$ cat config.mk
export PLATFORM = ihp-sg13g2
export DESIGN_NAME = multiplier_flat
export DESIGN_NICKNAME = d
export VERILOG_FILES = /design/src/rtl/multiplier_pkg.sv /design/src/rtl/multiplier_if.sv /design/src/rtl/mul_control.sv /design/src/rtl/multiplier.sv /design/src/flat_wrapper.sv
export SDC_FILE = /design/constraint.sdc
export NUM_CORES = 1
export LEC_CHECK = 0
export ABC_AREA = 0
export BUFFER_PORTS_ARGS = -buffer_cell sg13g2_buf_1
export CAP_MARGIN = 20
export CORE_MARGIN = 25
export CORE_UTILIZATION = 60
export DETAILED_ROUTE_END_ITERATION = 16
export PLACE_DENSITY = 0.79
export REMOVE_ABC_BUFFERS = 1
export SYNTH_ARGS = -nofsm -noshare
export SYNTH_HDL_FRONTEND = slang
export SYNTH_SLANG_ARGS = --single-unit
$ cat constraint.sdc
create_clock -name clk -period 3.3 [get_ports clk]
set_clock_uncertainty 0.1 [all_clocks]
set_input_delay 0.33 -clock clk [delete_from_list [all_inputs] [get_ports clk]]
set_output_delay 0.33 -clock clk [all_outputs]
set_load 0.1 [all_outputs]
$ cat src/rtl/multiplier_pkg.sv
// ---------------------------------------------------------------
// multiplier_pkg : shared types and sizes for the multiplier
// Rev 1.0
// ---------------------------------------------------------------
`default_nettype none

package multiplier_pkg;

  localparam int WIDTH     = 8;
  localparam int ITERS     = 8;
  localparam int CHAIN_LEN = 32;
  localparam int CNT_W     = $clog2(ITERS);

  typedef enum logic [1:0] {
    IDLE = 2'd0,
    RUN  = 2'd1,
    DONE = 2'd2
  } state_t;

endpackage

`default_nettype wire

$ cat src/rtl/multiplier_if.sv
// ---------------------------------------------------------------
// multiplier_if : request, operand, result and scan signals
// Rev 1.0
// ---------------------------------------------------------------
`default_nettype none

interface multiplier_if;
  import multiplier_pkg::*;

  logic                 req;
  logic [WIDTH-1:0]     multiplicand;
  logic [WIDTH-1:0]     multiplier;
  logic [WIDTH-1:0]     addend;
  logic                 test;
  logic                 sdi;
  logic [2*WIDTH-1:0]   product;
  logic                 overflow;
  logic                 done;
  logic                 sdo;

  modport master (
    output req, multiplicand, multiplier, addend, test, sdi,
    input  product, overflow, done, sdo
  );

  modport slave (
    input  req, multiplicand, multiplier, addend, test, sdi,
    output product, overflow, done, sdo
  );

endinterface

`default_nettype wire

$ cat src/rtl/mul_control.sv
// ---------------------------------------------------------------
// mul_control : IDLE/RUN/DONE sequencer and bit counter
// Rev 1.0
// ---------------------------------------------------------------
`default_nettype none

module mul_control
  import multiplier_pkg::*;
(
  input  wire logic             clk,
  input  wire logic             rst,
  input  wire logic             req,
  input  wire logic             test,
  output logic                  load,
  output logic                  add,
  output logic                  shift,
  output logic [CNT_W-1:0]      count,
  output logic                  done
);

  state_t           state, state_next;
  logic [CNT_W-1:0] count_next;

  always_ff @(posedge clk) begin
    if (rst) begin
      state <= IDLE;
      count <= '0;
    end else begin
      state <= state_next;
      count <= count_next;
    end
  end

  // Scan mode freezes the sequencer so a shift never disturbs a transaction
  always_comb begin
    state_next = state;
    count_next = count;
    load       = 1'b0;
    add        = 1'b0;
    shift      = 1'b0;
    if (test) begin
      shift = 1'b1;
    end else begin
      case (state)
        IDLE: begin
          if (req) begin
            load       = 1'b1;
            count_next = '0;
            state_next = RUN;
          end
        end
        RUN: begin
          add        = 1'b1;
          count_next = count + 1'b1;
          if (count == CNT_W'(ITERS - 1)) begin
            state_next = DONE;
          end
        end
        DONE: begin
          if (!req) begin
            state_next = IDLE;
          end
        end
        default: state_next = IDLE;
      endcase
    end
  end

  assign done = (state == DONE);

endmodule

`default_nettype wire

$ cat src/rtl/multiplier.sv
// ---------------------------------------------------------------
// multiplier : 8x8 shift-add multiply-accumulate with scan chain
// Rev 1.0
// ---------------------------------------------------------------
`default_nettype none

module multiplier
  import multiplier_pkg::*;
(
  input  wire logic      clk,
  input  wire logic      rst,
  multiplier_if.slave    bus
);

  logic [2*WIDTH-1:0]   acc;
  logic [WIDTH-1:0]     mcand;
  logic [WIDTH-1:0]     mplier;
  logic                 overflow;
  logic                 load, add, shift, done;
  logic [CNT_W-1:0]     count;
  logic [2*WIDTH-1:0]   acc_step;
  logic [CHAIN_LEN-1:0] chain_shifted;

  mul_control u_control (
    .clk   (clk),
    .rst   (rst),
    .req   (bus.req),
    .test  (bus.test),
    .load  (load),
    .add   (add),
    .shift (shift),
    .count (count),
    .done  (done)
  );

  assign acc_step = mplier[count]
                  ? acc + ({{WIDTH{1'b0}}, mcand} << count)
                  : acc;

  // Chain runs SDI -> acc -> mcand -> mplier -> SDO, LSB to MSB within each
  assign chain_shifted = {mplier[WIDTH-2:0], mcand, acc, bus.sdi};

  always_ff @(posedge clk) begin
    if (rst) begin
      acc      <= '0;
      mcand    <= '0;
      mplier   <= '0;
      overflow <= 1'b0;
    end else if (shift) begin
      {mplier, mcand, acc} <= chain_shifted;
    end else if (load) begin
      acc      <= {{WIDTH{1'b0}}, bus.addend};
      mcand    <= bus.multiplicand;
      mplier   <= bus.multiplier;
      overflow <= 1'b0;
    end else if (add) begin
      acc      <= acc_step;
      overflow <= |acc_step[2*WIDTH-1:WIDTH];
    end
  end

  assign bus.product  = acc;
  assign bus.overflow = overflow;
  assign bus.done     = done;
  assign bus.sdo      = mplier[WIDTH-1];

endmodule

`default_nettype wire

$ cat src/flat_wrapper.sv
// flat-port wrapper written by rule: the top's interface ports become plain ports
module multiplier_flat import multiplier_pkg::*;
  (clk, rst, bus_req, bus_multiplicand, bus_multiplier, bus_addend, bus_test, bus_sdi, bus_product, bus_overflow, bus_done, bus_sdo);
  multiplier_if bus_i ();
  input  wire logic clk;
  input  wire logic rst;
  input wire logic [$bits(bus_i.req)-1:0] bus_req;
  input wire logic [$bits(bus_i.multiplicand)-1:0] bus_multiplicand;
  input wire logic [$bits(bus_i.multiplier)-1:0] bus_multiplier;
  input wire logic [$bits(bus_i.addend)-1:0] bus_addend;
  input wire logic [$bits(bus_i.test)-1:0] bus_test;
  input wire logic [$bits(bus_i.sdi)-1:0] bus_sdi;
  output wire logic [$bits(bus_i.product)-1:0] bus_product;
  output wire logic [$bits(bus_i.overflow)-1:0] bus_overflow;
  output wire logic [$bits(bus_i.done)-1:0] bus_done;
  output wire logic [$bits(bus_i.sdo)-1:0] bus_sdo;
  assign bus_i.req = bus_req;
  assign bus_i.multiplicand = bus_multiplicand;
  assign bus_i.multiplier = bus_multiplier;
  assign bus_i.addend = bus_addend;
  assign bus_i.test = bus_test;
  assign bus_i.sdi = bus_sdi;
  assign bus_product = bus_i.product;
  assign bus_overflow = bus_i.overflow;
  assign bus_done = bus_i.done;
  assign bus_sdo = bus_i.sdo;
  multiplier u_core (.clk(clk), .rst(rst), .bus(bus_i));
endmodule
$ cat ihp-sg13g2_excerpts/config.mk
# Some lines of ihp-sg13g2/config.mk
# A value set with ?= is a default, which the design's own settings replace.
export DONT_USE_CELLS += \
sg13g2_lgcp_1 \
sg13g2_sighold \
sg13g2_slgcp_1 \
sg13g2_dfrbp_2
export MIN_ROUTING_LAYER    ?= Metal2
export MAX_ROUTING_LAYER    ?= Metal5
$ cat ihp-sg13g2_excerpts/tech.lef
# Some lines of ihp-sg13g2/lef/sg13g2_tech.lef
LAYER Metal2
  TYPE ROUTING ;
  DIRECTION VERTICAL ;
  PITCH 0.48 ;
  WIDTH 0.20 ;
END Metal2
LAYER Metal3
  TYPE ROUTING ;
  DIRECTION HORIZONTAL ;
  PITCH 0.42 ;
  WIDTH 0.20 ;
END Metal3
LAYER Metal4
  TYPE ROUTING ;
  DIRECTION VERTICAL ;
  PITCH 0.48 ;
  WIDTH 0.20 ;
END Metal4
LAYER Metal5
  TYPE ROUTING ;
  DIRECTION HORIZONTAL ;
  PITCH 0.42 ;
  WIDTH 0.20 ;
END Metal5
# Some lines of ihp-sg13g2/lef/sg13g2_stdcell.lef
SITE CoreSite
  CLASS CORE ;
  SIZE 0.48 BY 3.78 ;
END CoreSite
$ cat ihp-sg13g2_excerpts/setRC.tcl
# Some lines of ihp-sg13g2/setRC.tcl
# kohm/um and pF/um, for estimates until the routed wires are extracted.
set_layer_rc -layer Metal2 -resistance 2.53519E-03 -capacitance 1.69121E-04
set_layer_rc -layer Metal3 -resistance 1.54329E-03 -capacitance 1.82832E-04
set_layer_rc -layer Metal4 -resistance 6.31424E-04 -capacitance 1.66454E-04
set_layer_rc -layer Metal5 -resistance 6.84051E-04 -capacitance 8.57431E-05
set_wire_rc -signal -resistance 2.07259E-03 -capacitance 1.73072E-04
set_wire_rc -clock -resistance 2.48603E-03 -capacitance 1.44812E-04
$ cat ihp-sg13g2_excerpts/cells.lib
/* Parts of the Liberty data used for synthesis and timing (excerpt, values as in the source).
   Cells: for some kinds of gate, the type with the most instances after synthesis of run 1. Some
   cells of the worst setup path after layout of run 1 are included. Delay tables are given for some
   arcs of that path, cut to the rows and columns near its slews and loads. Of an arc's conditions,
   only those that set its delay on the path are kept. Further tables are examples, with their first
   few index points only. Other cells, attributes and tables are omitted. */
/* ihp-sg13g2/lib/sg13g2_stdcell_typ_1p20V_25C.lib */
library (sg13g2_stdcell_typ_1p20V_25C) {
  delay_model : table_lookup;
  capacitive_load_unit (1,pf);
  leakage_power_unit : "1pW";
  time_unit : "1ns";
  voltage_unit : "1V";
  nom_temperature : 25;
  nom_voltage : 1.2;
  operating_conditions (sg13g2_stdcell_typ_1p20V_25C) {
    process : 1;
    temperature : 25;
    voltage : 1.2;
  }
  power_lut_template (POWER_7x7ds1) {
    variable_1 : input_transition_time;
    variable_2 : total_output_net_capacitance;
  }
  lu_table_template (TIMING_DELAY_7x7ds1) {
    variable_1 : input_net_transition;
    variable_2 : total_output_net_capacitance;
  }
  cell (sg13g2_a21oi_1) {
    area : 9.072;
    cell_leakage_power : 114.477;
    pin (Y) {
      direction : "output";
      function : "!((A1*A2)+B1)";
      max_capacitance : 0.3;
    }
    pin (A1) {
      direction : "input";
      capacitance : 0.00301392;
    }
    pin (A2) {
      direction : "input";
      capacitance : 0.00304949;
    }
    pin (B1) {
      direction : "input";
      capacitance : 0.00287829;
    }
  }
  cell (sg13g2_dfrbpq_1) {
    area : 48.9888;
    pin (Q) {
      direction : "output";
      function : "IQ";
      max_capacitance : 0.3;
      timing () {
        related_pin : "CLK";
        timing_sense : non_unate;
        timing_type : rising_edge;
        cell_rise (TIMING_DELAY_7x7ds1) {
          index_1 ("0.0186, 0.0966");
          index_2 ("0.0234, 0.039, 0.0648");
          values ( \
            "0.221556, 0.264872, 0.336742", \
            "0.259702, 0.303134, 0.374646" \
          );
        }
      }
    }
    pin (CLK) {
      direction : "input";
      capacitance : 0.00276968;
    }
    pin (D) {
      direction : "input";
      capacitance : 0.00141962;
    }
    pin (RESET_B) {
      direction : "input";
      capacitance : 0.00508666;
    }
    ff (IQ,IQN) {
      clear : "RESET_B'";
      clocked_on : "CLK";
      next_state : "D";
    }
  }
  cell (sg13g2_nand2_1) {
    area : 7.2576;
    cell_leakage_power : 81.2456;
    pin (Y) {
      direction : "output";
      function : "!(A*B)";
      max_capacitance : 0.3;
      internal_power () {
        related_pin : "B";
        rise_power (POWER_7x7ds1) {
          index_1 ("0.0186, 0.0966, 0.174");
          index_2 ("0.001, 0.0234");
          values ( \
            "0.00191815, 0.00206323", \
            "0.00176814, 0.00192937", \
            "0.00188254, 0.00186873" \
          );
        }
      }
    }
    pin (A) {
      direction : "input";
      capacitance : 0.00288593;
    }
    pin (B) {
      direction : "input";
      capacitance : 0.00297812;
    }
  }
  cell (sg13g2_nand4_1) {
    area : 10.8864;
    pin (Y) {
      direction : "output";
      function : "!(A*B*C*D)";
      max_capacitance : 0.3;
      timing () {
        related_pin : "B";
        timing_sense : negative_unate;
        timing_type : combinational;
        cell_fall (TIMING_DELAY_7x7ds1) {
          index_1 ("0.0186, 0.0966");
          index_2 ("0.0234, 0.039, 0.0648");
          values ( \
            "0.249198, 0.371532, 0.573904", \
            "0.281225, 0.404159, 0.607289" \
          );
        }
      }
    }
    pin (A) {
      direction : "input";
      capacitance : 0.00287103;
    }
    pin (B) {
      direction : "input";
      capacitance : 0.00301034;
    }
    pin (C) {
      direction : "input";
      capacitance : 0.00302907;
    }
    pin (D) {
      direction : "input";
      capacitance : 0.00299934;
    }
  }
  cell (sg13g2_nor2_1) {
    area : 7.2576;
    cell_leakage_power : 82.9235;
    pin (Y) {
      direction : "output";
      function : "!(A+B)";
      max_capacitance : 0.3;
    }
    pin (A) {
      direction : "input";
      capacitance : 0.00304068;
    }
    pin (B) {
      direction : "input";
      capacitance : 0.00291906;
    }
  }
  cell (sg13g2_o21ai_1) {
    area : 9.072;
    pin (Y) {
      direction : "output";
      function : "!((A1+A2)*B1)";
      max_capacitance : 0.3;
      timing () {
        related_pin : "B1";
        timing_sense : negative_unate;
        timing_type : combinational;
        when : "(!A1 * A2)";
        cell_rise (TIMING_DELAY_7x7ds1) {
          index_1 ("0.0966, 0.174");
          index_2 ("0.001, 0.0234, 0.039");
          values ( \
            "0.049992, 0.147256, 0.200681", \
            "0.0625123, 0.18345, 0.241251" \
          );
        }
      }
    }
    pin (A1) {
      direction : "input";
      capacitance : 0.00337155;
    }
    pin (A2) {
      direction : "input";
      capacitance : 0.0033406;
    }
    pin (B1) {
      direction : "input";
      capacitance : 0.00320963;
    }
  }
  cell (sg13g2_xnor2_1) {
    area : 14.5152;
    pin (Y) {
      direction : "output";
      function : "!(A^B)";
      max_capacitance : 0.3;
      timing () {
        related_pin : "A";
        timing_sense : non_unate;
        timing_type : combinational;
        cell_rise (TIMING_DELAY_7x7ds1) {
          index_1 ("0.3294, 0.6408");
          index_2 ("0.001, 0.0234, 0.039");
          values ( \
            "0.12188, 0.295512, 0.392438", \
            "0.150674, 0.374493, 0.486539" \
          );
        }
      }
    }
    pin (A) {
      direction : "input";
      capacitance : 0.00562179;
    }
    pin (B) {
      direction : "input";
      capacitance : 0.00508831;
    }
  }
}
== Word level (Yosys, flattened, before mapping) ==
Cells that the tools add are included.

* Word-level logic and storage cells: 54
* Bits in read-only memories: 0
* Flip-flop bits (word level): 38
* Bits in writable memories: 0
* Output and inout port bits: 19
* Latch bits: 0
* Memories kept: 0
* Input bits: 29

* Equal/unequal tests: 6
* Multiplexer cells: 24
* Shifts and indexed selects: 1
* $mul: 0
* Reductions and logical operators: 11
* Div/mod/pow operators: 0
* Bitwise gates (word level): 2
* $lt $le $gt $ge: 1
* Add/sub/neg operators: 2

{| class="wikitable"
|+ Operators with widths
! operator !! number
|-
| 16-bit 2-to-1 mux || 4
|-
| 8-bit 2-to-1 mux || 4
|-
| 16-bit adder || 1
|-
| 8-bit by 3-bit left shift with 16-bit output || 1
|-
| 1-bit 2-to-1 mux || 9
|-
| 8-bit OR reduction || 1
|-
| 2-bit 2-to-1 mux || 3
|-
| 2-bit inequality test (second input constant) || 3
|-
| 2-bit one-hot mux with 3 select lines || 1
|-
| 3-bit one-hot mux with 2 select lines || 1
|-
| 2-bit nonzero test || 3
|-
| 3-bit nonzero test || 2
|-
| 3-bit by 4-bit < comparator with 1-bit output (second input constant) || 1
|-
| 2-bit AND reduction || 2
|-
| 4-bit AND reduction || 1
|-
| 3-bit by 1-bit adder with 3-bit output (second input constant) || 1
|-
| 1-bit binary-select mux with 3-bit select || 1
|-
| 3-bit equality test (second input constant) || 1
|-
| 3-bit 2-to-1 mux || 1
|-
| 3-bit AND reduction || 1
|-
| 2-bit by 1-bit equality test with 1-bit output (second input constant) || 1
|-
| 2-bit equality test (second input constant) || 1
|-
| 2-bit zero test || 1
|-
| 1-bit inverter || 2
|}

== Logic depth before layout (Yosys ltp) ==
Gate-level depths: netlist of run 1.

* Depth after elaboration: 6
* Depth in mapped cells: 16
* Depth with buffers taken out: 12

== Cells and area by module ==
A second synthesis of run 1 with hierarchy kept.

* Cell total of the unflattened synthesis: 517
* Area total of the unflattened synthesis: 7026.6 um^2

{| class="wikitable"
|+ By module, submodules not included
! module !! seq. area each (um^2) !! area an instance (um^2) !! instances !! cells each
|-
| multiplier || 1616.6 || 6456.9 || 1 || 477
|-
| mul_control || 244.9 || 569.7 || 1 || 40
|}

== Worst setup path before layout of run 1 ==
No wires, ideal clock.

* Path type: register to register
* Start: register u_core.acc[0], in the netlist u_core.bus.product[0]
* End: register u_core.overflow, in the netlist u_core.bus.overflow
* Period minus slack after synthesis: 2.358 ns
* Required time: 3.078 ns
* Setup time: 0.122 ns
* Arrival time: 2.136 ns
* Cell stages (with the launch flop): 15
* Buffers on the path: 2
* Slack: 0.942 ns
* Path through: dfrbpq_1 > buf_1 > a21o_1 > a22oi_1 > o21ai_1 > a22oi_1 > a21oi_1 > or4_1 > buf_2 > a221oi_1 > nand3b_1 > a21oi_1 > xnor2_1 > nor4_2 > o21ai_1

* Cells in the longest elaborated chain, start to end: 5

{| class="wikitable"
|+ RTL lines
! item !! RTL line !! source
|-
| start, declared || multiplier.sv:15 || <nowiki>logic [2*WIDTH-1:0] acc;</nowiki>
|-
| start signal, assigned || multiplier.sv:50 || <nowiki>{mplier, mcand, acc} <= chain_shifted;</nowiki>
|-
| start signal, assigned || multiplier.sv:52 || <nowiki>acc <= {{WIDTH{1'b0}}, bus.addend};</nowiki>
|-
| start signal, assigned || multiplier.sv:57 || <nowiki>acc <= acc_step;</nowiki>
|-
| 16-bit adder || multiplier.sv:37 || <nowiki>? acc + ({{WIDTH{1'b0}}, mcand} << count)</nowiki>
|-
| 16-bit 2-to-1 mux || multiplier.sv:37 ||
|-
| 8-bit OR reduction || multiplier.sv:58 || <nowiki>overflow <= |acc_step[2*WIDTH-1:WIDTH];</nowiki>
|-
| 1-bit 2-to-1 mux || multiplier.sv:56 || <nowiki>end else if (add) begin</nowiki>
|-
| 1-bit 2-to-1 mux || multiplier.sv:51 || <nowiki>end else if (load) begin</nowiki>
|-
| end signal, assigned || multiplier.sv:58 ||
|-
| end, declared || multiplier.sv:18 || <nowiki>logic overflow;</nowiki>
|}

Every way passes these cells. The select of a mux whose other input is x is not followed.
A chain may end at the register's enable or synchronous reset.

== Final worst setup path of run 1 ==
* Start: register u_core.u_control.count[0]
* End: register u_core.acc[14], in the netlist u_core.bus.product[14]

* Cells in the longest elaborated chain, start to end: 6
* Elaborated cells between the ends (all ways): 8
* Those cells by class: add/sub: 1; shift: 1; mux: 6

{| class="wikitable"
|+ RTL lines
! item !! RTL line !! source
|-
| start, declared || mul_control.sv:17 || <nowiki>output logic [CNT_W-1:0] count,</nowiki>
|-
| start signal, assigned || mul_control.sv:30 || <nowiki>count <= count_next;</nowiki>
|-
| 8-bit by 3-bit left shift with 16-bit output or 1-bit binary-select mux with 3-bit select (tied branches) || multiplier.sv:37, multiplier.sv:36 ||
|-
| 16-bit adder or 1-bit 2-to-1 mux (tied branches) || multiplier.sv:37, multiplier.sv:36 ||
|-
| 16-bit 2-to-1 mux * || multiplier.sv:37 ||
|-
| 16-bit 2-to-1 mux * || multiplier.sv:56 ||
|-
| 16-bit 2-to-1 mux * || multiplier.sv:51 ||
|-
| 16-bit 2-to-1 mux * || multiplier.sv:49 || <nowiki>end else if (shift) begin</nowiki>
|}

Mark *: on every way between the ends. The rest lies on a longest branch, timed or not. The select of a mux whose other input is x is not followed.

== Use of the excerpt's cells after synthesis of run 1 ==
{| class="wikitable"
|+ Instances and area
! library cell !! number !! total area (um^2)
|-
| nand2_1 || 72 || 522.5
|-
| a21oi_1 || 47 || 426.4
|-
| nor2_1 || 47 || 341.1
|-
| o21ai_1 || 41 || 372.0
|-
| dfrbpq_1 || 38 || 1861.6
|-
| nand4_1 || 13 || 141.5
|-
| xnor2_1 || 11 || 159.7
|-
| types not in the excerpt (27) || 253 || 2958.4
|-
| total || 522 || 6783.2
|}

== Slew, load and delay along the final worst setup path of run 1 ==
Extracted parasitics: loads include the wires, and delays are computed at the effective capacitance, not at the whole load.

* Path type: register to register
* Launch clock arrival: 0.2254 ns

{| class="wikitable"
|+ Arcs
! library cell !! arc !! transitions !! wire delay to the input (ns) !! input transition (ns) !! output load (pF) !! cell delay (ns) !! arrival at the output (ns)
|-
| dfrbpq_1 || CLK->Q || rise->rise || 0.0000 || 0.0432 || 0.0647 || 0.3482 || 0.5736
|-
| buf_1 || A->X || rise->rise || 0.0003 || 0.2652 || 0.0513 || 0.2665 || 0.8404
|-
| mux2_1 || S->X || rise->fall || 0.0007 || 0.2142 || 0.0174 || 0.2493 || 1.0904
|-
| a221oi_1 || A2->Y || fall->rise || 0.0002 || 0.0786 || 0.0205 || 0.3166 || 1.4072
|-
| nor3_1 || A->Y || rise->fall || 0.0002 || 0.3118 || 0.0083 || 0.1360 || 1.5434
|-
| o21ai_1 || A1->Y || fall->rise || 0.0001 || 0.0915 || 0.0045 || 0.1187 || 1.6622
|-
| nand4_1 || C->Y || rise->fall || 0.0000 || 0.0850 || 0.0039 || 0.1248 || 1.7870
|-
| o21ai_1 || B1->Y || fall->rise || 0.0000 || 0.1243 || 0.0087 || 0.0907 || 1.8777
|-
| a22oi_1 || A2->Y || rise->fall || 0.0001 || 0.1236 || 0.0268 || 0.2061 || 2.0838
|-
| nand4_1 || C->Y || fall->rise || 0.0006 || 0.1850 || 0.0038 || 0.0964 || 2.1808
|-
| nand4_1 || B->Y || rise->fall || 0.0000 || 0.0685 || 0.0294 || 0.3166 || 2.4975
|-
| xnor2_1 || A->Y || fall->rise || 0.0003 || 0.3422 || 0.0072 || 0.1713 || 2.6691
|-
| a21oi_1 || A2->Y || rise->fall || 0.0000 || 0.1239 || 0.0029 || 0.0883 || 2.7574
|-
| nand3b_1 || A_N->Y || fall->fall || 0.0000 || 0.0611 || 0.0024 || 0.1018 || 2.8592
|}

* Arrival time: 2.8592 ns
* Required time: 3.3075 ns
* Slack: 0.4483 ns

==> results of run 1 <==
through the flow:
stage                     setup WS, ns  std cells  cell area [um2]
final                            0.448        606             7330
after global routing             0.242        606             7330
after CTS                        0.498        606             7330
after detailed placement         0.510        595             7190
after global placement           0.638        595             7190
after floorplan                  0.671        507             6550
cells by family (layout without fill, tap and decap cells):
logic type | after synthesis | in the layout | share of synthesized area
xor gates and xnor gates | 13 | 13 | 0.0278
other | 1 | 38 | 0.00107
AOI/OAI and AO/OA | 134 | 134 | 0.200
and+or+nand+nor | 240 | 240 | 0.307
muxes | 31 | 31 | 0.104
buffers and inverters | 65 | 112 | 0.0853
DFF | 38 | 38 | 0.274
layout by cell type, fill, tap and decap left out:
master | netlist | layout
buf_4 | 5 | 9
nand2b_1 | 10 | 10
a21o_1 | 12 | 12
nor2_1 | 47 | 47
inv_1 | 12 | 14
nand3b_1 | 6 | 6
o21ai_1 | 41 | 41
nand2_1 | 72 | 72
mux4_1 | 7 | 7
or4_1 | 2 | 2
xnor2_1 | 11 | 11
nor4_1 | 6 | 6
and3_1 | 4 | 4
a221oi_1 | 10 | 10
a22oi_1 | 23 | 23
or3_1 | 4 | 4
nor4_2 | 2 | 2
a21oi_2 | 1 | 1
mux2_1 | 24 | 24
inv_2 | 1 | 1
tiehi | 1 | 38
nor2_2 | 1 | 1
nand3_1 | 21 | 21
a21oi_1 | 47 | 47
nand4_1 | 13 | 13
nor2b_1 | 21 | 21
and2_1 | 13 | 13
buf_1 | 36 | 88
or2_1 | 4 | 4
xor2_1 | 2 | 2
dfrbpq_1 | 38 | 38
nor3_1 | 14 | 14
metal layers:
layer   routed length, um  share of wire  GRT usage
Metal2               6880           0.50      0.197
Metal5                 48         0.0035          0
Metal4                719          0.052    0.00151
Metal3               6080           0.44      0.121
worst min-delay path, cell delays in order (launching register included):
cell	delay [ns]
dfrbpq_1	0.19
nand2_1	0.04
a21oi_1	0.05
cell type report:
type	instances	area [um2]	share of cell area
Multi-Input combinational cell	418	4340	0.592
Sequential cell	38	1860	0.254
Timing Repair Buffer	88	639	0.0872
Tie cell	38	276	0.0376
Clock buffer	9	131	0.0178
Inverter	13	72.6	0.00991
Clock inverter	2	10.9	0.00149
power groups by stage:
stage,clock (mW),sequential [mW],combinational (mW)
floorplan,0,0.689,0.102
global placement,0,0.667,0.171
detailed placement,0,0.668,0.175
CTS,0.222,0.659,0.176
global route,0.239,0.661,0.194
finish,0.213,0.660,0.177
state kept, by name, indices dropped and copies added, names as in the netlist:
name and flops:
u_core.bus.overflow 1, u_core.bus.product 16, u_core.mcand 8, u_core.mplier 8, u_core.u_control.count 3, u_core.u_control.state 2
cell usage after synthesis (all sizes together):
library cell  count  area [um2]
nand2            72         523
buf              52         506
a21oi            48         441
nor2             48         352
o21ai            41         372
dfrbpq           38        1860
mux2             24         435
a22oi            23         250
nand3            21         191
nor2b            21         191
nor3             14         127
and2             13         118
inv              13        72.6
nand4            13         142
a21o             12         152
xnor2            11         160
a221oi           10         145
nand2b           10        90.7
nor4              8         109
mux4              7         267
nand3b            6        76.2
and3              4        50.8
or2               4        36.3
or3               4        50.8
or4               2        29.0
xor2              2        29.0
tiehi             1        7.26
final timing paths:
kind                                          endpoint  cells after the start
worst max-delay path            u_core.bus.product[14]                     13
worst min-delay path                   u_core.mcand[1]                      2
worst max register to register  u_core.bus.product[14]                     13
worst min register to register         u_core.mcand[1]                      2
==> flow_summary_export.csv, run 1 <==
group,metric,value,unit
cts,cts_buffer_depth,2,
synth,ys_seq_area_frac,0.274,
detailed_routing,drt_first_pass_iters,5,
timing,rsz0062_at_grt,"false",
finish,fin_nets,635,
pwr,switching_share,0.224,
finish,antennaDiodeCount,0,
floorplanning,io_pins,48,
grt,gr-usage-all-layers,0.0778,
critical_path,max_stage_delay,0.35,ns
pwr,p_int,0.815,mW
pwr,switching_power,0.235,mW
detailed_routing,vias,3925,
timing,fin_crit_sh,0.864,
critical_path,arrival,2.86,ns
floorplanning,fp-row-count,27,
cts,clk_pin_slew,0.04,ns
hold_path,hp-start,"u_core.mcand[0]",
synth,syn-cell-area,6780,um2
place,port_buffers,47,
cts,clk_latency,0.23,ns
pwr,pwr-share-clk,0.203,
critical_path,worstSetupPathType,"reg2reg",
place,gp_congestion,0.500,
timing,tns,0,ns
grt,grt_remaining_overflow,0,
synth,ys_warn_count,1,
critical_path,critPathTopFamily,"compound AO/OA/AOI/OAI gates",
cts,cts_tree,"done",
critical_path,cpMostUsedCell,"nand4_1",
finish,finish.utilization,0.680,
timing,fmax,351,MHz
timing,worstMarginPinSlew,0.433,ns
finish,drive_gt1_frac,0.0231,
detailed_routing,wl,13.7,mm
timing,slew_viol_final,0,
synth,synthCells,522,
critical_path,crit_chain,"buf_1 -> mux2_1 -> a221oi_1 -> nor3_1 -> o21ai_1 -> nand4_1 -> o21ai_1 -> a22oi_1 -> nand4_1 -> nand4_1 -> xnor2_1 -> a21oi_1 -> nand3b_1",
timing,hold_ws,0.215,ns
pwr,p_leak,237,nW
floorplanning,core,10800,um2
synth,ys_ff_latch,38,
grt,grt_pass1_vias,3741,
cts,cts_buffers,9,
critical_path,critPathMaxFanout,8,
synth,avgSynthCellArea,13.0,um2
pwr,power_frac_comb,0.169,
cts,h-tree-depth,3,
run,drv_cap,0,
finish,fill_cells,585,
floorplanning,design.die.area,24400,um2
detailed_routing,wl_per_cell,22.7,um
cts,post_cts_resized,0,
detailed_routing,drc,0,
critical_path,ff2ff_setup_slack,0.45,ns
timing,finalHoldViolCount,0,
critical_path,cp.required,3.31,ns
timing,period_minus_slack,2.85,ns
critical_path,worst_setup_path_start_kind,"register",
floorplanning,die_x,156,um
place,dp_hpwl,11.0,mm
cts,cts.sinks,38,
cts,hold_buffers,0,
critical_path,r2r_start,"u_core.u_control.count[0]",
timing,slew-limit-headroom,0.827,
detailed_routing,drtAntennaViolNets,0,
detailed_routing,initialDrtViolationCount,332,
cts,post-cts-setup-buffers,0,
critical_path,cp-startpoint,"u_core.u_control.count[0]",
hold_path,hold_path.class,"reg2reg",
grt,antenna_found_initial,0,
timing,drv_fanout,0,
status,status,"completed",
critical_path,path_buf_inv,1,
critical_path,slowest_stage,"dfrbpq_1",
pwr,seqPwrFrac,0.628,
timing,setup_violations,0,
detailed_routing,avgViaCountPerCell,6.48,
floorplanning,die_h,156,um
pwr,power_density,143,nW/um2
critical_path,crit_path_end_kind,"register",
pwr,p_total,1.05,mW
grt,grt_pass1_wl,22.3,mm
floorplanning,tap_cells,0,
cts,root_buffer,"buf_4",
floorplanning,initial_core_util,0.629,
finish,area_delta_synth_final,8.00,%
grt,grt_max_degree,9,
pwr,ir_drop,1.61,mV
synth,synth_cell_type_count,34,
No activity file was read; power rests on OpenSTA's default activity.
==> run 2: changes to the inputs <==
clock period = 3.4 ns   (was 3.3 ns; I/O delays follow)
==> run 2 against run 1 <==
Against the previous run:
- flip-flop and latch count unchanged
- first-iteration DRC count is 3.9% higher
- sequential power fell by 3%
- die area is the same
- design area about the same
- critical path type unchanged
- highest routed layer unchanged
==> flow_summary_export.csv, run 2 (synthesis gave the netlist of run 1 again) <==
group,metric,value,unit
timing,fin_ws,0.548,ns
floorplanning,tap_cells,0,
pwr,seqPwrFrac,0.628,
finish,fin_nets,636,
finish,final_cells,607,
pwr,ir_drop,2.68,mV
place,dp_hpwl,11.3,mm
finish,seq_area,1860,um2
finish,multi_input_area,4340,um2
timing,tns,0,ns
floorplanning,initial_core_util,0.629,
timing,rsz0062_at_grt,"false",
place,gp_congestion,0.499,
finish,antennaDiodeCount,0,
pwr,pwr-share-clk,0.202,
critical_path,crit_path_end_kind,"register",
timing,worstMarginPinSlew,0.431,ns
timing,setup_violations,0,
detailed_routing,avgViaCountPerCell,6.46,
detailed_routing,wl,14.0,mm
timing,drv_fanout,0,
timing,fmax,351,MHz
cts,clk_pin_slew,0.04,ns
critical_path,critPathMaxFanout,8,
run,drv_cap,0,
critical_path,worstSetupPathType,"reg2reg",
floorplanning,die_h,156,um
pwr,p_int,0.791,mW
cts,cts_tree,"done",
finish,fill_cells,585,
place,pre_cts_slack,0.619,ns
hold_path,hold_path.class,"reg2reg",
critical_path,rr_worst_depth,13,
pwr,switching_power,0.228,mW
floorplanning,io_pins,48,
timing,period_minus_slack,2.85,ns
finish,area_delta_synth_final,8.10,%
grt,gr-usage-all-layers,0.0804,
grt,antenna_found_initial,0,
detailed_routing,drt_first_pass_iters,5,
place,port_buffers,47,
floorplanning,core,10800,um2
detailed_routing,vias,3922,
cts,h-tree-depth,3,
pwr,switching_share,0.223,
cts,post-cts-setup-buffers,0,
cts,post_cts_resized,0,
detailed_routing,drc,0,
detailed_routing,wl_per_cell,23.1,um
floorplanning,fp-row-count,27,
grt,grt_pass1_vias,3745,
finish,drive_gt1_frac,0.0231,
cts,root_buffer,"buf_4",
hold_path,hold-path-cell-count,2,
detailed_routing,wl_metal4,689,um
place,dpl_cell_area,7190,um2
floorplanning,die_x,156,um
pwr,power_density,139,nW/um2
timing,hold_ws,0.222,ns
critical_path,worst_setup_path_start_kind,"register",
pwr,power_frac_comb,0.169,
detailed_routing,initialDrtViolationCount,345,
cts,clk_latency,0.23,ns
detailed_routing,wl_metal2,7.12,mm
timing,slew-limit-headroom,0.828,
finish,fin_area,7330,um2
detailed_routing,drtAntennaViolNets,0,
cts,cts_buffer_depth,2,
cts,cts.sinks,38,
cts,cts_buffers,9,
cts,hold_buffers,0,
critical_path,cp.required,3.41,ns
grt,grt_remaining_overflow,0,
detailed_routing,wl_metal3,6.19,mm
critical_path,arrival,2.86,ns
floorplanning,design.die.area,24400,um2
finish,final_common_cell,"buf_1",
finish,largest_reg_flops,16,
place,dp_cells,596,
grt,grt_pass1_wl,22.8,mm
timing,slew_viol_final,0,
timing,fin_crit_sh,0.839,
timing,finalHoldViolCount,0,
grt,grt_max_degree,9,
finish,layout_common_cells,"89 x buf_1, 72 x nand2_1, 47 x nor2_1, 47 x a21oi_1, 41 x o21ai_1",
pwr,p_leak,237,nW
status,status,"completed",
[run 2: changes by cell type in the layout (fill, tap and decap cells not counted)]
cell and delta:
buf_1 +1
[run 2: path summary, 6_finish.rpt]
path | start | endpoint | slack (ns)
min | u_core.mcand[7] | u_core.mplier[0] | 0.22
min reg2reg | u_core.mcand[7] | u_core.mplier[0] | 0.22
max reg2reg | u_core.u_control.count[0] | u_core.bus.product[14] | 0.55
max | u_core.u_control.count[0] | u_core.bus.product[14] | 0.55
[run 2: metrics by stage]
stage               total power [mW]  utilization
floorplan                      0.768            -
global placement               0.814        0.667
detailed placement             0.819        0.667
CTS                             1.03        0.680
global route                    1.06        0.680
finish                          1.02        0.680
[run 2: power groups by stage]
stage	clock, mW	sequential [mW]	combinational [mW]
global placement	0	0.647	0.167
global route	0.233	0.642	0.189
finish	0.206	0.641	0.173
CTS	0.214	0.640	0.171
detailed placement	0	0.648	0.171
floorplan	0	0.669	0.0993
[run 2: final cells by class]
class | instances | area share
inverter | 13 | 0.00990
multi-input combinational | 418 | 0.591
tie | 38 | 0.0376
clock inverter | 2 | 0.00148
clock buffer | 9 | 0.0178
timing repair buffer | 89 | 0.0881
sequential | 38 | 0.254
[run 2: critical path, cell delays in order (launching register included)]
cell	delay, ns
dfrbpq_1	0.27
buf_1	0.20
nor2b_1	0.12
a221oi_1	0.33
o21ai_1	0.23
a221oi_1	0.24
a221oi_1	0.13
o21ai_1	0.14
a22oi_1	0.19
nand4_1	0.10
nand4_1	0.31
xnor2_1	0.19
a21oi_1	0.09
nand3b_1	0.10
[run 2: layer usage]
metal	share of wire	GRT usage	vias to the layer above
Metal5	0.0019	0	-
Metal4	0.049	0.00151	5
Metal3	0.44	0.126	166
Metal2	0.51	0.203	1749
Metal1	-	-	2002
==> run 3: changes to the inputs <==
clock period = 2.9 ns   (was 3.4 ns; I/O delays follow)
==> run 3 against run 2 <==
Against the previous run:
- critical path depth stayed put
- design area grew 0.42%
- count of clock-buffer cells in the layout is the same
- cell count is 0.49% higher
- hold slack got worse by 0.0073 ns
- first-iteration DRC count rose by 0.87%
- fmax rose by 8.2%
- via count rose by 1.2%
- worst setup slack lost 0.28 ns
- flip-flop and latch count unchanged
- largest cell class unchanged
- largest power group unchanged
==> flow_summary_export.csv, run 3 (synthesis gave the netlist of run 1 again) <==
group,metric,value,unit
status,status,"completed",
finish,seq_area,1860,um2
timing,period_minus_slack,2.64,ns
run,drv_cap,0,
timing,slew-limit-headroom,0.829,
detailed_routing,drc,0,
cts,cts_tree,"done",
critical_path,cp-startpoint,"u_core.u_control.count[0]",
detailed_routing,drtAntennaViolNets,0,
pwr,pwr-share-clk,0.205,
cts,cts.sinks,38,
cts,cts_buffer_depth,2,
floorplanning,core,10800,um2
floorplanning,die_h,156,um
finish,largest_reg_flops,16,
grt,antenna_found_initial,0,
grt,gr-usage-all-layers,0.0820,
floorplanning,io_pins,48,
critical_path,cp.required,2.92,ns
grt,grt_max_degree,9,
timing,fin_crit_sh,0.909,
timing,fmax,379,MHz
timing,tns,0,ns
cts,clk_pin_slew,0.05,ns
critical_path,max_stage_delay,0.31,ns
critical_path,crit_path_end_kind,"register",
critical_path,critPathTopFamily,"compound AO/OA/AOI/OAI gates",
place,gp_congestion,0.502,
critical_path,r2r_start,"u_core.u_control.count[0]",
timing,worstMarginPinSlew,0.428,ns
critical_path,critPathMaxFanout,7,
finish,area_delta_synth_final,8.56,%
grt,grt_remaining_overflow,0,
hold_path,hold_path.class,"reg2reg",
cts,cts_buffers,9,
detailed_routing,wl_per_cell,23.6,um
cts,root_buffer,"buf_4",
critical_path,crit_chain,"buf_2 -> mux4_1 -> a22oi_1 -> xnor2_1 -> nand3_1 -> a21oi_1 -> nor4_2 -> a221oi_1 -> a21oi_1 -> nor2_1 -> nand4_1 -> nor4_2 -> o21ai_1",
pwr,p_leak,239,nW
finish,final_cells,610,
finish,antennaDiodeCount,0,
floorplanning,fp-row-count,27,
timing,setup_violations,0,
pwr,switching_power,0.275,mW
timing,slew_viol_final,0,
place,dpl_cell_area,7200,um2
pwr,p_int,0.928,mW
place,dp_hpwl,11.6,mm
pwr,seqPwrFrac,0.624,
grt,grt_pass1_vias,3803,
floorplanning,tap_cells,0,
finish,fin_area,7360,um2
grt,grt_pass1_wl,23.2,mm
critical_path,worst_setup_path_start_kind,"register",
cts,h-tree-depth,3,
critical_path,slowest_stage,"a221oi_1",
place,dp_cells,597,
pwr,power_density,163,nW/um2
finish,final_common_cell,"buf_1",
pwr,ir_drop,2.65,mV
hold_path,hp-start,"u_core.mplier[4]",
cts,clk_latency,0.23,ns
finish,fill_cells,578,
place,port_buffers,47,
timing,drv_fanout,0,
floorplanning,initial_core_util,0.629,
detailed_routing,avgViaCountPerCell,6.50,
finish,fin_nets,639,
pwr,p_total,1.20,mW
timing,finalHoldViolCount,0,
floorplanning,design.die.area,24400,um2
floorplanning,die_x,156,um
critical_path,arrival,2.65,ns
critical_path,worstSetupPathType,"reg2reg",
detailed_routing,vias,3968,
pwr,switching_share,0.228,
finish,drive_gt1_frac,0.0262,
critical_path,path_buf_inv,1,
detailed_routing,wl,14.4,mm
pwr,power_frac_comb,0.171,
detailed_routing,initialDrtViolationCount,348,
finish,multi_input_area,4340,um2
finish,layout_common_cells,"90 x buf_1, 72 x nand2_1, 47 x nor2_1, 47 x a21oi_1, 41 x o21ai_1",
detailed_routing,drt_first_pass_iters,5,
==> run 3: repair_timing <==
item	4_1_cts	5_1_grt
setup endpoints to repair	0	3
hold buffers	0	0
setup buffers	0	2
gates resized for setup	0	0
hold endpoints to repair	0	0
==> run 3: metal layers <==
metal	global-route usage	wire [um]	part of all wire	vias up
Metal5	0	19	0.0013	-
Metal4	0.00151	680	0.047	3
Metal3	0.123	6260	0.44	172
Metal2	0.213	7420	0.52	1782
Metal1	-	-	-	2011
==> run 3: power by group through the flow <==
stage	Sequential [mW]	Combinational [mW]	Clock (mW)
finish	0.750	0.205	0.247
global route	0.752	0.224	0.277
CTS	0.750	0.202	0.256
detailed placement	0.759	0.201	0
global placement	0.758	0.198	0
floorplan	0.784	0.116	0
==> run 3: worst register-to-register path, stage delays in order, from the launching register on <==
cell,delay (ns)
dfrbpq_1,0.27
buf_2,0.18
mux4_1,0.27
a22oi_1,0.22
xnor2_1,0.20
nand3_1,0.12
a21oi_1,0.12
nor4_2,0.09
a221oi_1,0.31
a21oi_1,0.09
nor2_1,0.08
nand4_1,0.19
nor4_2,0.20
o21ai_1,0.08
==> run 3: per-stage QoR <==
stage | worst slack, ns | util | hold WS [ns]
after floorplan | 0.271 | - | 0.174
after CTS | 0.157 | 0.681 | 0.217
after detailed placement | 0.168 | 0.668 | 0.208
after global placement | 0.324 | 0.668 | 0.201
final | 0.264 | 0.683 | 0.214
after global routing | -0.00522 | 0.683 | 0.238
==> run 3: path summary, 6_finish.rpt <==
| check | end | cells past startpoint | slack, ns |
|---|---|---|---|
| worst max register to register | u_core.bus.overflow | 13 | 0.26 |
| worst min-delay path | u_core.mplier[5] | 2 | 0.21 |
| worst min register to register | u_core.mplier[5] | 2 | 0.21 |
| worst max-delay path | u_core.bus.overflow | 13 | 0.26 |
==> run 3: final cells by class <==
type,count,share of cell area
multi-input cells,418,0.589
flip-flops and latches,38,0.253
repair buffers,92,0.0919
tie cells,38,0.0374
clock buffers,9,0.0177
inverters,13,0.00985
clock inverters,2,0.00148
